[config.mk]
export PLATFORM = asap7
export DESIGN_NAME = cam_capture_rgb444
export DESIGN_NICKNAME = d
export VERILOG_FILES = /design/src/rtl/cam_pkg.sv /design/src/rtl/cam_capture_rgb444.sv
export SDC_FILE = /design/constraint.sdc
export NUM_CORES = 1
export LEC_CHECK = 0
export BUFFER_PORTS_ARGS = -buffer_cell BUFx4_ASAP7_75t_R
export CORE_MARGIN = 1
export CORE_UTILIZATION = 39
export CORNER = TC
export CTS_CLUSTER_DIAMETER = 5
export DETAILED_ROUTE_END_ITERATION = 10
export GPL_TIMING_DRIVEN = 0
export SYNTH_ARGS = -nofsm -noshare
export SYNTH_HDL_FRONTEND = slang
export SYNTH_SLANG_ARGS = --single-unit
[constraint.sdc]
# times in ps, capacitances in fF
create_clock -name clk -period 320 [get_ports clk]
set_input_delay 32 -clock clk [delete_from_list [all_inputs] [get_ports clk]]
set_output_delay 32 -clock clk [all_outputs]
set_load 0.5 [all_outputs]
[src/rtl/cam_pkg.sv]
// Shared constants, state encoding and pixel conversion for the camera capture stage.
package cam_pkg;

  localparam int IMG_W    = 160;
  localparam int IMG_H    = 120;
  localparam int FRAME_PX = IMG_W * IMG_H;

  typedef enum logic [1:0] {
    WAIT_FRAME = 2'd0,
    IDLE       = 2'd1,
    BYTE1      = 2'd2,
    BYTE2      = 2'd3
  } state_t;

  // hi is the first byte of the RGB565 pair, lo the second; keep the top bits of each colour.
  function automatic logic [11:0] rgb565_to_rgb444(input logic [7:0] hi, input logic [7:0] lo);
    return {hi[7:4], hi[2:0], lo[7], lo[4:1]};
  endfunction

endpackage

[src/rtl/cam_capture_rgb444.sv]
// Camera byte-pair assembler: RGB565 pairs qualified by href become RGB444 frame-buffer writes.
// state      | meaning
// WAIT_FRAME | vertical blank or post-reset, waiting for the vsync falling edge
// IDLE       | inside a frame, between lines, no byte held
// BYTE2      | high byte held, expecting the low byte
// BYTE1      | pixel just completed, expecting the next high byte
module cam_capture_rgb444
  import cam_pkg::*;
#(
  parameter int AW = 15,
  parameter int DW = 12
) (
  input  logic          clk,
  input  logic          rst,
  input  logic          CAM_vsync,
  input  logic          CAM_href,
  input  logic [7:0]    CAM_px_data,
  output logic [AW-1:0] DP_RAM_addr_in,
  output logic [DW-1:0] DP_RAM_data_in,
  output logic          DP_RAM_regW,
  output logic          frame_done,
  output logic          px_overflow
);

  localparam logic [AW-1:0] FRAME_END = AW'(FRAME_PX);

  state_t        state_q, state_d;
  logic          vsync_q, vsync_d, vsync_prev_q, vsync_prev_d;
  logic          href_q, href_d;
  logic [7:0]    data_q, data_d;
  logic [7:0]    hi_q, hi_d;
  logic [AW-1:0] ptr_q, ptr_d;
  logic [AW-1:0] addr_q, addr_d;
  logic [DW-1:0] pix_q, pix_d;
  logic          regw_q, regw_d;
  logic          done_q, done_d;
  logic          ovf_q, ovf_d;
  logic          vs_rise, vs_fall;

  always_ff @(posedge clk) begin
    if (!rst) begin
      state_q      <= WAIT_FRAME;
      vsync_q      <= 1'b0;
      vsync_prev_q <= 1'b0;
      href_q       <= 1'b0;
      data_q       <= '0;
      hi_q         <= '0;
      ptr_q        <= '0;
      addr_q       <= '0;
      pix_q        <= '0;
      regw_q       <= 1'b0;
      done_q       <= 1'b0;
      ovf_q        <= 1'b0;
    end else begin
      state_q      <= state_d;
      vsync_q      <= vsync_d;
      vsync_prev_q <= vsync_prev_d;
      href_q       <= href_d;
      data_q       <= data_d;
      hi_q         <= hi_d;
      ptr_q        <= ptr_d;
      addr_q       <= addr_d;
      pix_q        <= pix_d;
      regw_q       <= regw_d;
      done_q       <= done_d;
      ovf_q        <= ovf_d;
    end
  end

  assign vs_rise = vsync_q & ~vsync_prev_q;
  assign vs_fall = ~vsync_q & vsync_prev_q;

  always_comb begin
    vsync_d      = CAM_vsync;
    href_d       = CAM_href;
    data_d       = CAM_px_data;
    vsync_prev_d = vsync_q;
    state_d      = state_q;
    hi_d         = hi_q;
    ptr_d        = ptr_q;
    addr_d       = addr_q;
    pix_d        = pix_q;
    regw_d       = 1'b0;
    done_d       = 1'b0;
    ovf_d        = ovf_q;

    // ptr_q counts writes this frame, so reaching FRAME_END means the buffer is full.
    if (vs_rise) begin
      state_d = WAIT_FRAME;
      done_d  = (ptr_q == FRAME_END);
    end else begin
      unique case (state_q)
        WAIT_FRAME: begin
          if (vs_fall) begin
            state_d = IDLE;
            ptr_d   = '0;
            ovf_d   = 1'b0;
          end
        end
        IDLE, BYTE1: begin
          if (href_q) begin
            hi_d    = data_q;
            state_d = BYTE2;
          end else begin
            state_d = IDLE;
          end
        end
        BYTE2: begin
          if (href_q) begin
            state_d = BYTE1;
            if (ptr_q == FRAME_END) begin
              ovf_d = 1'b1;
            end else begin
              regw_d = 1'b1;
              addr_d = ptr_q;
              pix_d  = rgb565_to_rgb444(hi_q, data_q);
              ptr_d  = ptr_q + AW'(1);
            end
          end else begin
            state_d = IDLE;
          end
        end
        default: state_d = WAIT_FRAME;
      endcase
    end
  end

  assign DP_RAM_addr_in = addr_q;
  assign DP_RAM_data_in = pix_q;
  assign DP_RAM_regW    = regw_q;
  assign frame_done     = done_q;
  assign px_overflow    = ovf_q;

endmodule

==> results.sh, run 1 <==
export IMPL_period_needed_ps=310.3
export IMPL_core_area_um2=97.10
export IMPL_pre_cts_ws_ps=-13.01
export IMPL_postSynthNetCount=307
export IMPL_grt_first_pass_wirelength_mm=1.237
export IMPL_finClkSkew_ps=6.169
export IMPL_drt_total_wl_um=761
export IMPL_yosys_register_bits=65
export IMPL_fin_crit_sh_pct=96.98
export IMPL_n_antenna_cell=0
export IMPL_synth_avg_cell_area_um2=0.1331
export IMPL_synth_cell_area_um2=39.28
export IMPL_tns_ps=0
export IMPL_critPathKind="register to register"
export IMPL_tritoncts_num_sinks=65
export IMPL_synthesis_yosys_warnings=1
export IMPL_cp_required_ps=371
export IMPL_drcViolationCount=0
export IMPL_num_rows=36
export IMPL_maxSlewHeadroom_pct=82.48
export IMPL_dieArea_um2=144.8
export IMPL_grt_remaining_overflow=0
export IMPL_cts_reportedPaths_clkPinSlew_ps=36
export IMPL_final_net_count=391
export IMPL_timing_critical_path_to_type="register"
export IMPL_worst_path_max_fanout=10
export IMPL_post_dp_hpwl_um=527.9
export IMPL_register_area_share_after_synthesis_pct=48.26
export IMPL_routabilityCongestion=0.5429
export IMPL_timing_final_max_slew_violations=0
export IMPL_status="complete, no violations"
export IMPL_max_clock_freq_ghz=3.222
export IMPL_drive_gt1_share_pct=44.79
export IMPL_layout_stage_area_growth_over_the_synthesis_result_pct=27.65
export IMPL_avgRoutedWirePerCell_um=1.669
export IMPL_start_kind="register"
export IMPL_dr_total_vias=2821
export IMPL_drt_antenna_violating_nets=0
export IMPL_multi_input_area_um2=16.34
export IMPL_avgViaCountPerCell=6.186
export IMPL_grt_max_degree=13
export IMPL_p_total_uw=467.6
export IMPL_finalWorstSetupSlack_ps=9.650
export IMPL_min_path_type="input port to register"
export IMPL_primary_flip_flop_cell_chosen_by_synthesis_mapping="DFFHQNx1_ASAP7_75t_R"
export IMPL_timing_critical_path_arrival_ps=362
export IMPL_layout_area_seq_um2=18.95
export IMPL_postSynthCellCount=295
export IMPL_ctsRootBufferMaster="BUFx2_ASAP7_75t_R"
export IMPL_die_h_um=12.04
export IMPL_fill_cells=513
export IMPL_cts_root_to_sink_buffers=2
export IMPL_grt_pass1_vias=2671
export IMPL_first_drt_iteration_drcs=69
export IMPL_finalHoldViolations=0
export IMPL_globalRouteTotalUtil_pct=6.609
export IMPL_clk_latency_ps=65
export IMPL_synth_async_sr_flop_share_pct=0
export IMPL_floorplan_io_pins=42
export IMPL_detail_route_first_pass_iterations=3
export IMPL_floorplan_die_width_um=12.04
export IMPL_synth_lib_cells_used_distinct=29
export IMPL_start_util_pct=40.45
export IMPL_max_cap_viol_count=0
export IMPL_tritoncts_buffer_count=9
export IMPL_pwr_density_cell_nw_per_um2=9326
export IMPL_cts_max_level=3
export IMPL_cellLeakagePower_uw=0.05330
export IMPL_tritoncts="done"
export IMPL_worst_ir_drop_on_vdd_mv=4.189
export IMPL_report_final_setup_viol=0
export IMPL_tightestPinTransition_ps=56.06
export IMPL_port_buffer_count=40
-- placed cells by master (no fill, tap or decap) --
| master | n |
|---|---|
| AND2x2_ASAP7_75t_R | 14 |
| AND3x1_ASAP7_75t_R | 9 |
| AND4x1_ASAP7_75t_R | 2 |
| AND5x1_ASAP7_75t_R | 4 |
| AO21x1_ASAP7_75t_R | 11 |
| AO21x2_ASAP7_75t_R | 1 |
| AO32x1_ASAP7_75t_R | 5 |
| AO33x2_ASAP7_75t_R | 1 |
| AOI211x1_ASAP7_75t_R | 1 |
| AOI21x1_ASAP7_75t_R | 4 |
| BUFx12f_ASAP7_75t_R | 1 |
| BUFx2_ASAP7_75t_R | 48 |
| BUFx24_ASAP7_75t_R | 2 |
| BUFx3_ASAP7_75t_R | 13 |
| BUFx4_ASAP7_75t_R | 40 |
| BUFx4f_ASAP7_75t_R | 3 |
| BUFx6f_ASAP7_75t_R | 1 |
| DFFHQNx1_ASAP7_75t_R | 65 |
| INVx1_ASAP7_75t_R | 48 |
| INVx3_ASAP7_75t_R | 1 |
| INVx5_ASAP7_75t_R | 1 |
| INVx6_ASAP7_75t_R | 1 |
| NAND2x1_ASAP7_75t_R | 22 |
| NOR2x1_ASAP7_75t_R | 6 |
| NOR3x1_ASAP7_75t_R | 1 |
| OA211x2_ASAP7_75t_R | 35 |
| OA21x2_ASAP7_75t_R | 2 |
| OA22x2_ASAP7_75t_R | 1 |
| OAI21x1_ASAP7_75t_R | 7 |
| OR2x2_ASAP7_75t_R | 5 |
| OR3x1_ASAP7_75t_R | 21 |
| OR4x1_ASAP7_75t_R | 3 |
| OR5x1_ASAP7_75t_R | 1 |
| XNOR2x1_ASAP7_75t_R | 2 |
| XNOR2x2_ASAP7_75t_R | 2 |
-- through the flow --
stage / instances / utilization (%) / instance area, um^2 / hold WS [ps]
final: 456 / 51.64 / 50.14 / 17.96
after global routing: 456 / 51.64 / 50.14 / 13.09
after CTS: 440 / 50.35 / 48.89 / 0.2763
after detailed placement: 407 / 46.82 / 45.46 / 62.59
after global placement: 407 / 46.82 / 45.46 / 62.54
after floorplan: 295 / - / 39.28 / 38.05
-- area by class of cell --
| class | instances | area share [%] |
|---|---|---|
| multi-input combinational | 160 | 32.60 |
| tap | 72 | 4.187 |
| buffer | 22 | 3.838 |
| inverter | 48 | 4.187 |
| clock buffer | 13 | 3.518 |
| timing repair buffer | 73 | 13.29 |
| clock inverter | 3 | 0.5816 |
| sequential | 65 | 37.80 |
-- cell usage after synthesis (3+ instances only) --
| library cell | instances | area (um^2) |
|---|---|---|
| OA211x2_ASAP7_75t_R | 35 | 4.082 |
| AO32x1_ASAP7_75t_R | 5 | 0.5832 |
| AND5x1_ASAP7_75t_R | 4 | 0.4666 |
| DFFHQNx1_ASAP7_75t_R | 65 | 18.95 |
| AND3x1_ASAP7_75t_R | 9 | 0.7873 |
| INVx1_ASAP7_75t_R | 48 | 2.100 |
| AOI21x1_ASAP7_75t_R | 4 | 0.4666 |
| BUFx2_ASAP7_75t_R | 19 | 1.385 |
| AO21x1_ASAP7_75t_R | 11 | 0.9623 |
| OR2x2_ASAP7_75t_R | 5 | 0.4374 |
| AND2x2_ASAP7_75t_R | 14 | 1.225 |
| OR3x1_ASAP7_75t_R | 21 | 1.837 |
| OAI21x1_ASAP7_75t_R | 7 | 0.8165 |
| OR4x1_ASAP7_75t_R | 3 | 0.3062 |
| NOR2x1_ASAP7_75t_R | 6 | 0.5249 |
| NAND2x1_ASAP7_75t_R | 22 | 1.925 |
-- worst max-delay path: stages (launching register included) --
cell and delay (ps):
DFFHQNx1_ASAP7_75t_R 73, AND4x1_ASAP7_75t_R 42, AND5x1_ASAP7_75t_R 43, AO21x2_ASAP7_75t_R 27, OA21x2_ASAP7_75t_R 24, BUFx6f_ASAP7_75t_R 21, BUFx12f_ASAP7_75t_R 22, AO21x1_ASAP7_75t_R 17
AND3x1_ASAP7_75t_R 24
-- report_power, final --
part           internal [uW]  total, uW  switching, uW
sequential               240        242           1.74
clock                    107        202           95.4
combinational           12.9       23.5           10.6
-- logic make-up (layout without fill, tap and decap cells) --
logic type | after synthesis | count (layout) | share of synthesized area [%]
XOR/XNOR | 4 | 4 | 1.707
AO/OA/AOI/OAI | 68 | 68 | 19.56
flip-flops | 65 | 65 | 48.26
AND/OR/NAND/NOR | 88 | 88 | 20.34
buffers and inverters | 70 | 159 | 10.13
-- path summary, 6_finish.rpt --
kind | from | end | slack [ps] | cells after the start
setup / recovery | ptr_q[12]$_SDFFE_PN0P_ | ptr_q[8]$_SDFFE_PN0P_ | 10 | 8
hold / removal | rst | DP_RAM_regW$_SDFF_PP0_ | 18 | 3
setup reg to reg | ptr_q[12]$_SDFFE_PN0P_ | ptr_q[8]$_SDFFE_PN0P_ | 10 | 8
hold reg to reg | vsync_prev_q$_SDFF_PN0_ | frame_done$_SDFF_PN0_ | 68 | 1
-- flip-flops by register name, summed over array words and instances (netlist names), 2 cells and up --
name,count
data_q,8
hi_q,7
ptr_q,15
DP_RAM_addr_in,15
DP_RAM_data_in,12
state_q,2
-- what timing repair did --
action                                  4_1_cts  5_1_grt
endpoints found under the hold margin        13       10
pin swaps                                     2        0
setup buffers                                 6        6
hold buffers                                 11       10
endpoints found under the setup margin       20       15
gates resized for setup                       2        0
-- per-layer routing --
metal / routed length, um / track usage [%]
M5: 27 / 2.778
M2: 323 / 14.77
M7: 0 / 0
M3: 366 / 12.43
M4: 44 / 2.498
M6: 0 / 0
Power figures use the tool's default switching activity.
==> run 2, diff against run 1 <==
- REMOVE_ABC_BUFFERS: default -> 1
==> run 2 against run 1 <==
- die area stayed put
- setup slack worse by 5.1 ps
- largest cell class unchanged
- maximum frequency is 1.6% lower
- core utilization is 0.21 points lower
- sequential cell count stayed put
- clock power is 18% higher
- combinational power is 6% lower
==> results.sh, run 2 (synthesis results as in run 1) <==
export IMPL_grt_max_degree=65
export IMPL_leading_cell_types_in_the_layout_fill_and_taps_excluded="DFFHQNx1_ASAP7_75t_R, INVx1_ASAP7_75t_R, BUFx4_ASAP7_75t_R, OA211x2_ASAP7_75t_R, BUFx2_ASAP7_75t_R"
export IMPL_maxSlewHeadroom_pct=63.46
export IMPL_start_util_pct=40.45
export IMPL_worst_path_max_fanout=11
export IMPL_clock_power_share_pct=47.5
export IMPL_tritoncts_num_sinks=65
export IMPL_drt_total_wl_um=744
export IMPL_reg2reg_from="ptr_q[7]$_SDFFE_PN0P_"
export IMPL_min_path_type="input port to register"
export IMPL_tightestPinTransition_ps=116.9
export IMPL_crit_buf_inv=1
export IMPL_global_routing_usage_on_m3_pct=11.74
export IMPL_cp_required_ps=383
export IMPL_p_int_uw=394.6
export IMPL_tritoncts_buffer_count=9
export IMPL_grt_use_m4_pct=2.036
export IMPL_hold_path_startpoint="CAM_px_data[4]"
export IMPL_rr_endpoint="ptr_q[1]$_SDFFE_PN0P_"
export IMPL_layout_cell_area_non_filler_um2=49.94
export IMPL_clk_latency_ps=64
export IMPL_pwr_share_seq_pct=48.1
export IMPL_top_usage_layer="M2"
export IMPL_ctsRootBufferMaster="BUFx2_ASAP7_75t_R"
export IMPL_timing_final_max_slew_violations=0
export IMPL_drt_antenna_violating_nets=0
export IMPL_avgViaCountPerCell=6.391
export IMPL_r2r_worst_path_cells=7
export IMPL_pwr_density_cell_nw_per_um2=10080
export IMPL_grt_first_pass_wirelength_mm=1.206
export IMPL_sw_frac_of_total_pct=21.58
export IMPL_net_switching_power_uw=108.6
export IMPL_port_buffer_count=41
export IMPL_detail_route_first_pass_iterations=4
export IMPL_critPathKind="register to register"
export IMPL_num_rows=36
export IMPL_n_antenna_cell=0
export IMPL_cellLeakagePower_uw=0.05263
export IMPL_rsz0062_at_grt="no"
export IMPL_fin_crit_sh_pct=98.58
export IMPL_mostFrequentLayoutCell="DFFHQNx1_ASAP7_75t_R"
export IMPL_worst_r2r_setup_slack_ps=5
export IMPL_finalHoldViolations=0
export IMPL_cts_root_to_sink_buffers=2
export IMPL_floorplan_io_pins=42
export IMPL_start_kind="register"
export IMPL_hold_path_cell_count=4
export IMPL_power_combinational_fraction_pct=4.4
export IMPL_grt_remaining_overflow=0
export IMPL_globalRouteTotalUtil_pct=6.448
export IMPL_drcViolationCount=0
export IMPL_tritoncts="done"
export IMPL_finClkSkew_ps=6.017
export IMPL_placedInstanceArea_um2=43.68
export IMPL_first_drt_iteration_drcs=65
export IMPL_dieArea_um2=144.8
export IMPL_timing_critical_path_arrival_ps=378
export IMPL_max_cap_viol_count=0
export IMPL_worst_ir_drop_on_vdd_mv=3.496
export IMPL_max_clock_freq_ghz=3.170
export IMPL_post_dp_hpwl_um=406.6
export IMPL_drive_gt1_share_pct=43.24
export IMPL_critPathMaxStageDelay_ps=74
export IMPL_cts_reportedPaths_clkPinSlew_ps=39
export IMPL_final_net_count=377
export IMPL_timing_critical_path_to_type="register"
export IMPL_die_h_um=12.04
export IMPL_cp_cell_sequence="AND4x1, AND5x1, AO21x2, NOR2x2, BUFx6f, AO21x1, OA211x2"
export IMPL_grt_pass1_vias=2558
export IMPL_crit_family="simple AND/OR/NAND/NOR gates"
export IMPL_dr_total_vias=2825
export IMPL_endpoint_of_the_worst_hold_timing_path="data_q[4]$_SDFF_PN0_"
export IMPL_grt_util_m2_pct=14.74
export IMPL_core_area_um2=97.10
export IMPL_status="complete, no violations"
export IMPL_period_needed_ps=315.4
export IMPL_cts_max_level=3
export IMPL_routabilityCongestion=0.5412
export IMPL_report_final_setup_viol=0
export IMPL_avgRoutedWirePerCell_um=1.683
export IMPL_floorplan_die_width_um=12.04
export IMPL_p_total_uw=503.3
export IMPL_worst_path_max_delay_cell="DFFHQNx1_ASAP7_75t_R"
export IMPL_layout_stage_area_growth_over_the_synthesis_result_pct=27.13
-- run 2: cell types whose count changed in the layout (fill, tap and decap cells not counted), sizes merged --
cell,previous run,this run
NOR2,6,9
OA21,2,4
AO21,12,13
INV,51,50
BUF,108,89
-- run 2: what timing repair did --
item | 4_1_cts | 5_1_grt
endpoints found under the setup margin | 50 | 14
gates resized for setup | 6 | 0
setup buffers | 11 | 3
hold buffers | 10 | 10
gates cloned | 6 | 0
hold endpoints to repair | 10 | 10
-- run 2: how the worst max path moves through the flow --
stage,startpoint,endpoint,depth (start not counted)
6_report,ptr_q[7]$_SDFFE_PN0P_,ptr_q[1]$_SDFFE_PN0P_,7
5_1_grt,ptr_q[7]$_SDFFE_PN0P_,DP_RAM_addr_in[5]$_SDFFE_PN0P_,7
4_1_cts,ptr_q[10]$_SDFFE_PN0P_,ptr_q[1]$_SDFFE_PN0P_,7
3_5_place_dp,ptr_q[10]$_SDFFE_PN0P_,ptr_q[14]$_SDFFE_PN0P_,6
3_3_place_gp,ptr_q[10]$_SDFFE_PN0P_,ptr_q[14]$_SDFFE_PN0P_,6
2_1_floorplan,ptr_q[10]$_SDFFE_PN0P_,ptr_q[14]$_SDFFE_PN0P_,6
-- run 2: per-stage QoR --
| stage | cells | hold slack [ps] | setup TNS, ps | util, % | worst slack, ps |
|---|---|---|---|---|---|
| floorplan | 273 | 33.85 | -1847 | - | -69.38 |
| global placement | 386 | 62.51 | -3817 | 44.99 | -121.1 |
| detailed placement | 386 | 62.57 | -3883 | 44.99 | -123.2 |
| CTS | 429 | 0.3184 | 0 | 50.41 | 2.948 |
| global route | 442 | 11.71 | 0 | 51.43 | 0.5214 |
| finish | 442 | 19.45 | 0 | 51.43 | 4.559 |
-- run 2: layout make-up --
type / count / area (um^2)
clock buffer: 14 / 2.289
clock inverter: 2 / 0.1895
fill: 508 / 47.17
inverter: 48 / 2.100
multi-input combinational: 166 / 17.20
sequential: 65 / 18.95
tap: 72 / 2.100
timing repair buffer: 75 / 7.100
-- run 2: routing by layer --
metal	vias to the layer above	part of all wire [%]	routed length, um
M5	0	4.3	32
M7	-	0	0
M6	0	0	0
M2	1510	41	305
M3	140	47	353
M4	37	7.0	52
M1	1138	-	-
-- run 2: power groups by stage --
| stage | sequential [uW] | clock (uW) | combinational (uW) |
|---|---|---|---|
| after detailed placement | 253 | 0 | 16.0 |
| after floorplan | 253 | 0 | 8.49 |
| final | 242 | 239 | 22.1 |
| after global routing | 242 | 248 | 23.3 |
| after CTS | 242 | 240 | 20.1 |
| after global placement | 253 | 0 | 15.9 |
-- run 2: tightest hold or removal path, delay by kind of cell --
kind                   cells  cell delay [ps]
buffers and inverters      3               55
and+or+nand+nor            1               18
==> run 3, diff against run 2 <==
- MAX_ROUTING_LAYER: default -> M5
==> run 3 against run 2 <==
- routed wire length up 0.13%
- combinational power about the same
- setup slack better by 2.0 ps
- global-route usage up 1.9 points
- worst hold slack worse by 2.0 ps
- die area unchanged
- design area unchanged
- register-to-register slack better by 2 ps
- clock power about the same
==> results.sh, run 3 (synthesis results as in run 1) <==
export IMPL_dieArea_um2=144.8
export IMPL_status="complete, no violations"
export IMPL_final_hold_worst_slack_ps=17.41
export IMPL_drive_gt1_share_pct=43.24
export IMPL_p_total_uw=503.9
export IMPL_pwr_density_cell_nw_per_um2=10090
export IMPL_crit_family="simple AND/OR/NAND/NOR gates"
export IMPL_clk_latency_ps=66
export IMPL_reg2reg_from="ptr_q[7]$_SDFFE_PN0P_"
export IMPL_drt_antenna_violating_nets=0
export IMPL_tritoncts_num_sinks=65
export IMPL_cp_required_ps=383
export IMPL_finalHoldViolations=0
export IMPL_cts_root_to_sink_buffers=2
export IMPL_final_core_utilization_pct=51.43
export IMPL_min_path_type="input port to register"
export IMPL_n_antenna_cell=0
export IMPL_finClkSkew_ps=6.288
export IMPL_tightestPinTransition_ps=115.6
export IMPL_routabilityCongestion=0.5707
export IMPL_hold_path_startpoint="CAM_px_data[7]"
export IMPL_grt_util_m2_pct=14.96
export IMPL_crit_buf_inv=1
export IMPL_start_kind="register"
export IMPL_cts_max_level=3
export IMPL_cp_cell_sequence="AND4x1, AND5x1, AO21x2, NOR2x2, BUFx6f, AO21x1, OA211x2"
export IMPL_worst_path_max_fanout=11
export IMPL_max_cap_viol_count=0
export IMPL_grt_max_degree=65
export IMPL_tns_ps=0
export IMPL_floorplan_io_pins=42
export IMPL_layout_cell_area_non_filler_um2=49.94
export IMPL_leading_cell_types_in_the_layout_fill_and_taps_excluded="DFFHQNx1_ASAP7_75t_R, INVx1_ASAP7_75t_R, BUFx4_ASAP7_75t_R, OA211x2_ASAP7_75t_R, BUFx2_ASAP7_75t_R"
export IMPL_timing_critical_path_to_type="register"
export IMPL_post_dp_hpwl_um=406.6
export IMPL_core_area_um2=97.10
export IMPL_final_net_count=377
export IMPL_ctsRootBufferMaster="BUFx2_ASAP7_75t_R"
export IMPL_maxSlewHeadroom_pct=63.89
export IMPL_globalRouteTotalUtil_pct=8.398
export IMPL_max_clock_freq_ghz=3.190
export IMPL_detail_route_first_pass_iterations=3
export IMPL_report_final_setup_viol=0
export IMPL_grt_pass1_vias=2547
export IMPL_mostFrequentLayoutCell="DFFHQNx1_ASAP7_75t_R"
export IMPL_port_buffer_count=41
export IMPL_floorplan_die_width_um=12.04
export IMPL_dr_total_vias=2786
export IMPL_layout_stage_area_growth_over_the_synthesis_result_pct=27.13
export IMPL_tritoncts="done"
export IMPL_global_routing_usage_on_m3_pct=11.80
export IMPL_die_h_um=12.04
export IMPL_placedInstanceArea_um2=43.68
export IMPL_critPathKind="register to register"
export IMPL_num_rows=36
export IMPL_timing_critical_path_arrival_ps=377
export IMPL_drcViolationCount=0
export IMPL_tritoncts_buffer_count=9
export IMPL_period_needed_ps=313.5
export IMPL_first_drt_iteration_drcs=58
export IMPL_avgRoutedWirePerCell_um=1.686
export IMPL_critPathMaxStageDelay_ps=74
export IMPL_worst_path_max_delay_cell="DFFHQNx1_ASAP7_75t_R"
export IMPL_grt_remaining_overflow=0
export IMPL_worst_ir_drop_on_vdd_mv=3.497
export IMPL_top_usage_layer="M2"
export IMPL_fin_crit_sh_pct=97.96
export IMPL_critical_path_startpoint="ptr_q[7]$_SDFFE_PN0P_"
export IMPL_timing_final_max_slew_violations=0
export IMPL_grt_first_pass_wirelength_mm=1.208
export IMPL_avgViaCountPerCell=6.303
export IMPL_rsz0062_at_grt="no"
export IMPL_start_util_pct=40.45
export IMPL_cellLeakagePower_uw=0.05263
export IMPL_grt_use_m4_pct=1.901
export IMPL_drt_total_wl_um=745
export IMPL_cts_reportedPaths_clkPinSlew_ps=41
run 3: cell counts in the layout (fill, tap and decap cells not counted):
No cell type changed its count.
run 3: cell type report:
class,instances,area [um^2]
clock buffer,14,2.289
clock inverter,2,0.1895
fill,508,47.17
inverter,48,2.100
multi-input combinational,166,17.20
sequential,65,18.95
tap,72,2.100
timing repair buffer,75,7.100
run 3: final timing paths:
kind / slack (ps) / end / depth (start not counted)
setup / recovery: 7 / ptr_q[1]$_SDFFE_PN0P_ / 7
hold / removal: 17 / data_q[7]$_SDFF_PN0_ / 4
setup reg to reg: 7 / ptr_q[1]$_SDFFE_PN0P_ / 7
hold reg to reg: 68 / frame_done$_SDFF_PN0_ / 1
run 3: power breakdown:
part / internal (uW) / switching (uW) / leakage, uW
clock: 143 / 96.8 / 0.00344
sequential: 240 / 1.75 / 0.0143
combinational: 11.4 / 10.6 / 0.0349
run 3: tightest hold or removal path, cell delays in order:
cell and delay, ps:
BUFx2_ASAP7_75t_R 15, BUFx2_ASAP7_75t_R 17, BUFx4_ASAP7_75t_R 24, AND2x2_ASAP7_75t_R 18
run 3: metal layers:
layer	wire length (um)	share of wire, %
M5	30	4.0
M4	44	5.9
M7	0	0
M6	0	0
M3	353	47
M2	316	42
run 3: stage by stage:
stage / std cells / setup slack, ps
3_5_place_dp: 386 / -123.3
6_report: 442 / 6.519
3_3_place_gp: 386 / -121.2
4_1_cts: 429 / 2.883
5_1_grt: 442 / 0.5471
2_1_floorplan: 273 / -69.38
run 3: what timing repair did:
item	CTS	global route
setup buffers	11	3
gates cloned	6	0
setup endpoints to repair	50	14
hold buffers	10	10
endpoints found under the hold margin	10	10
resized for setup	6	0
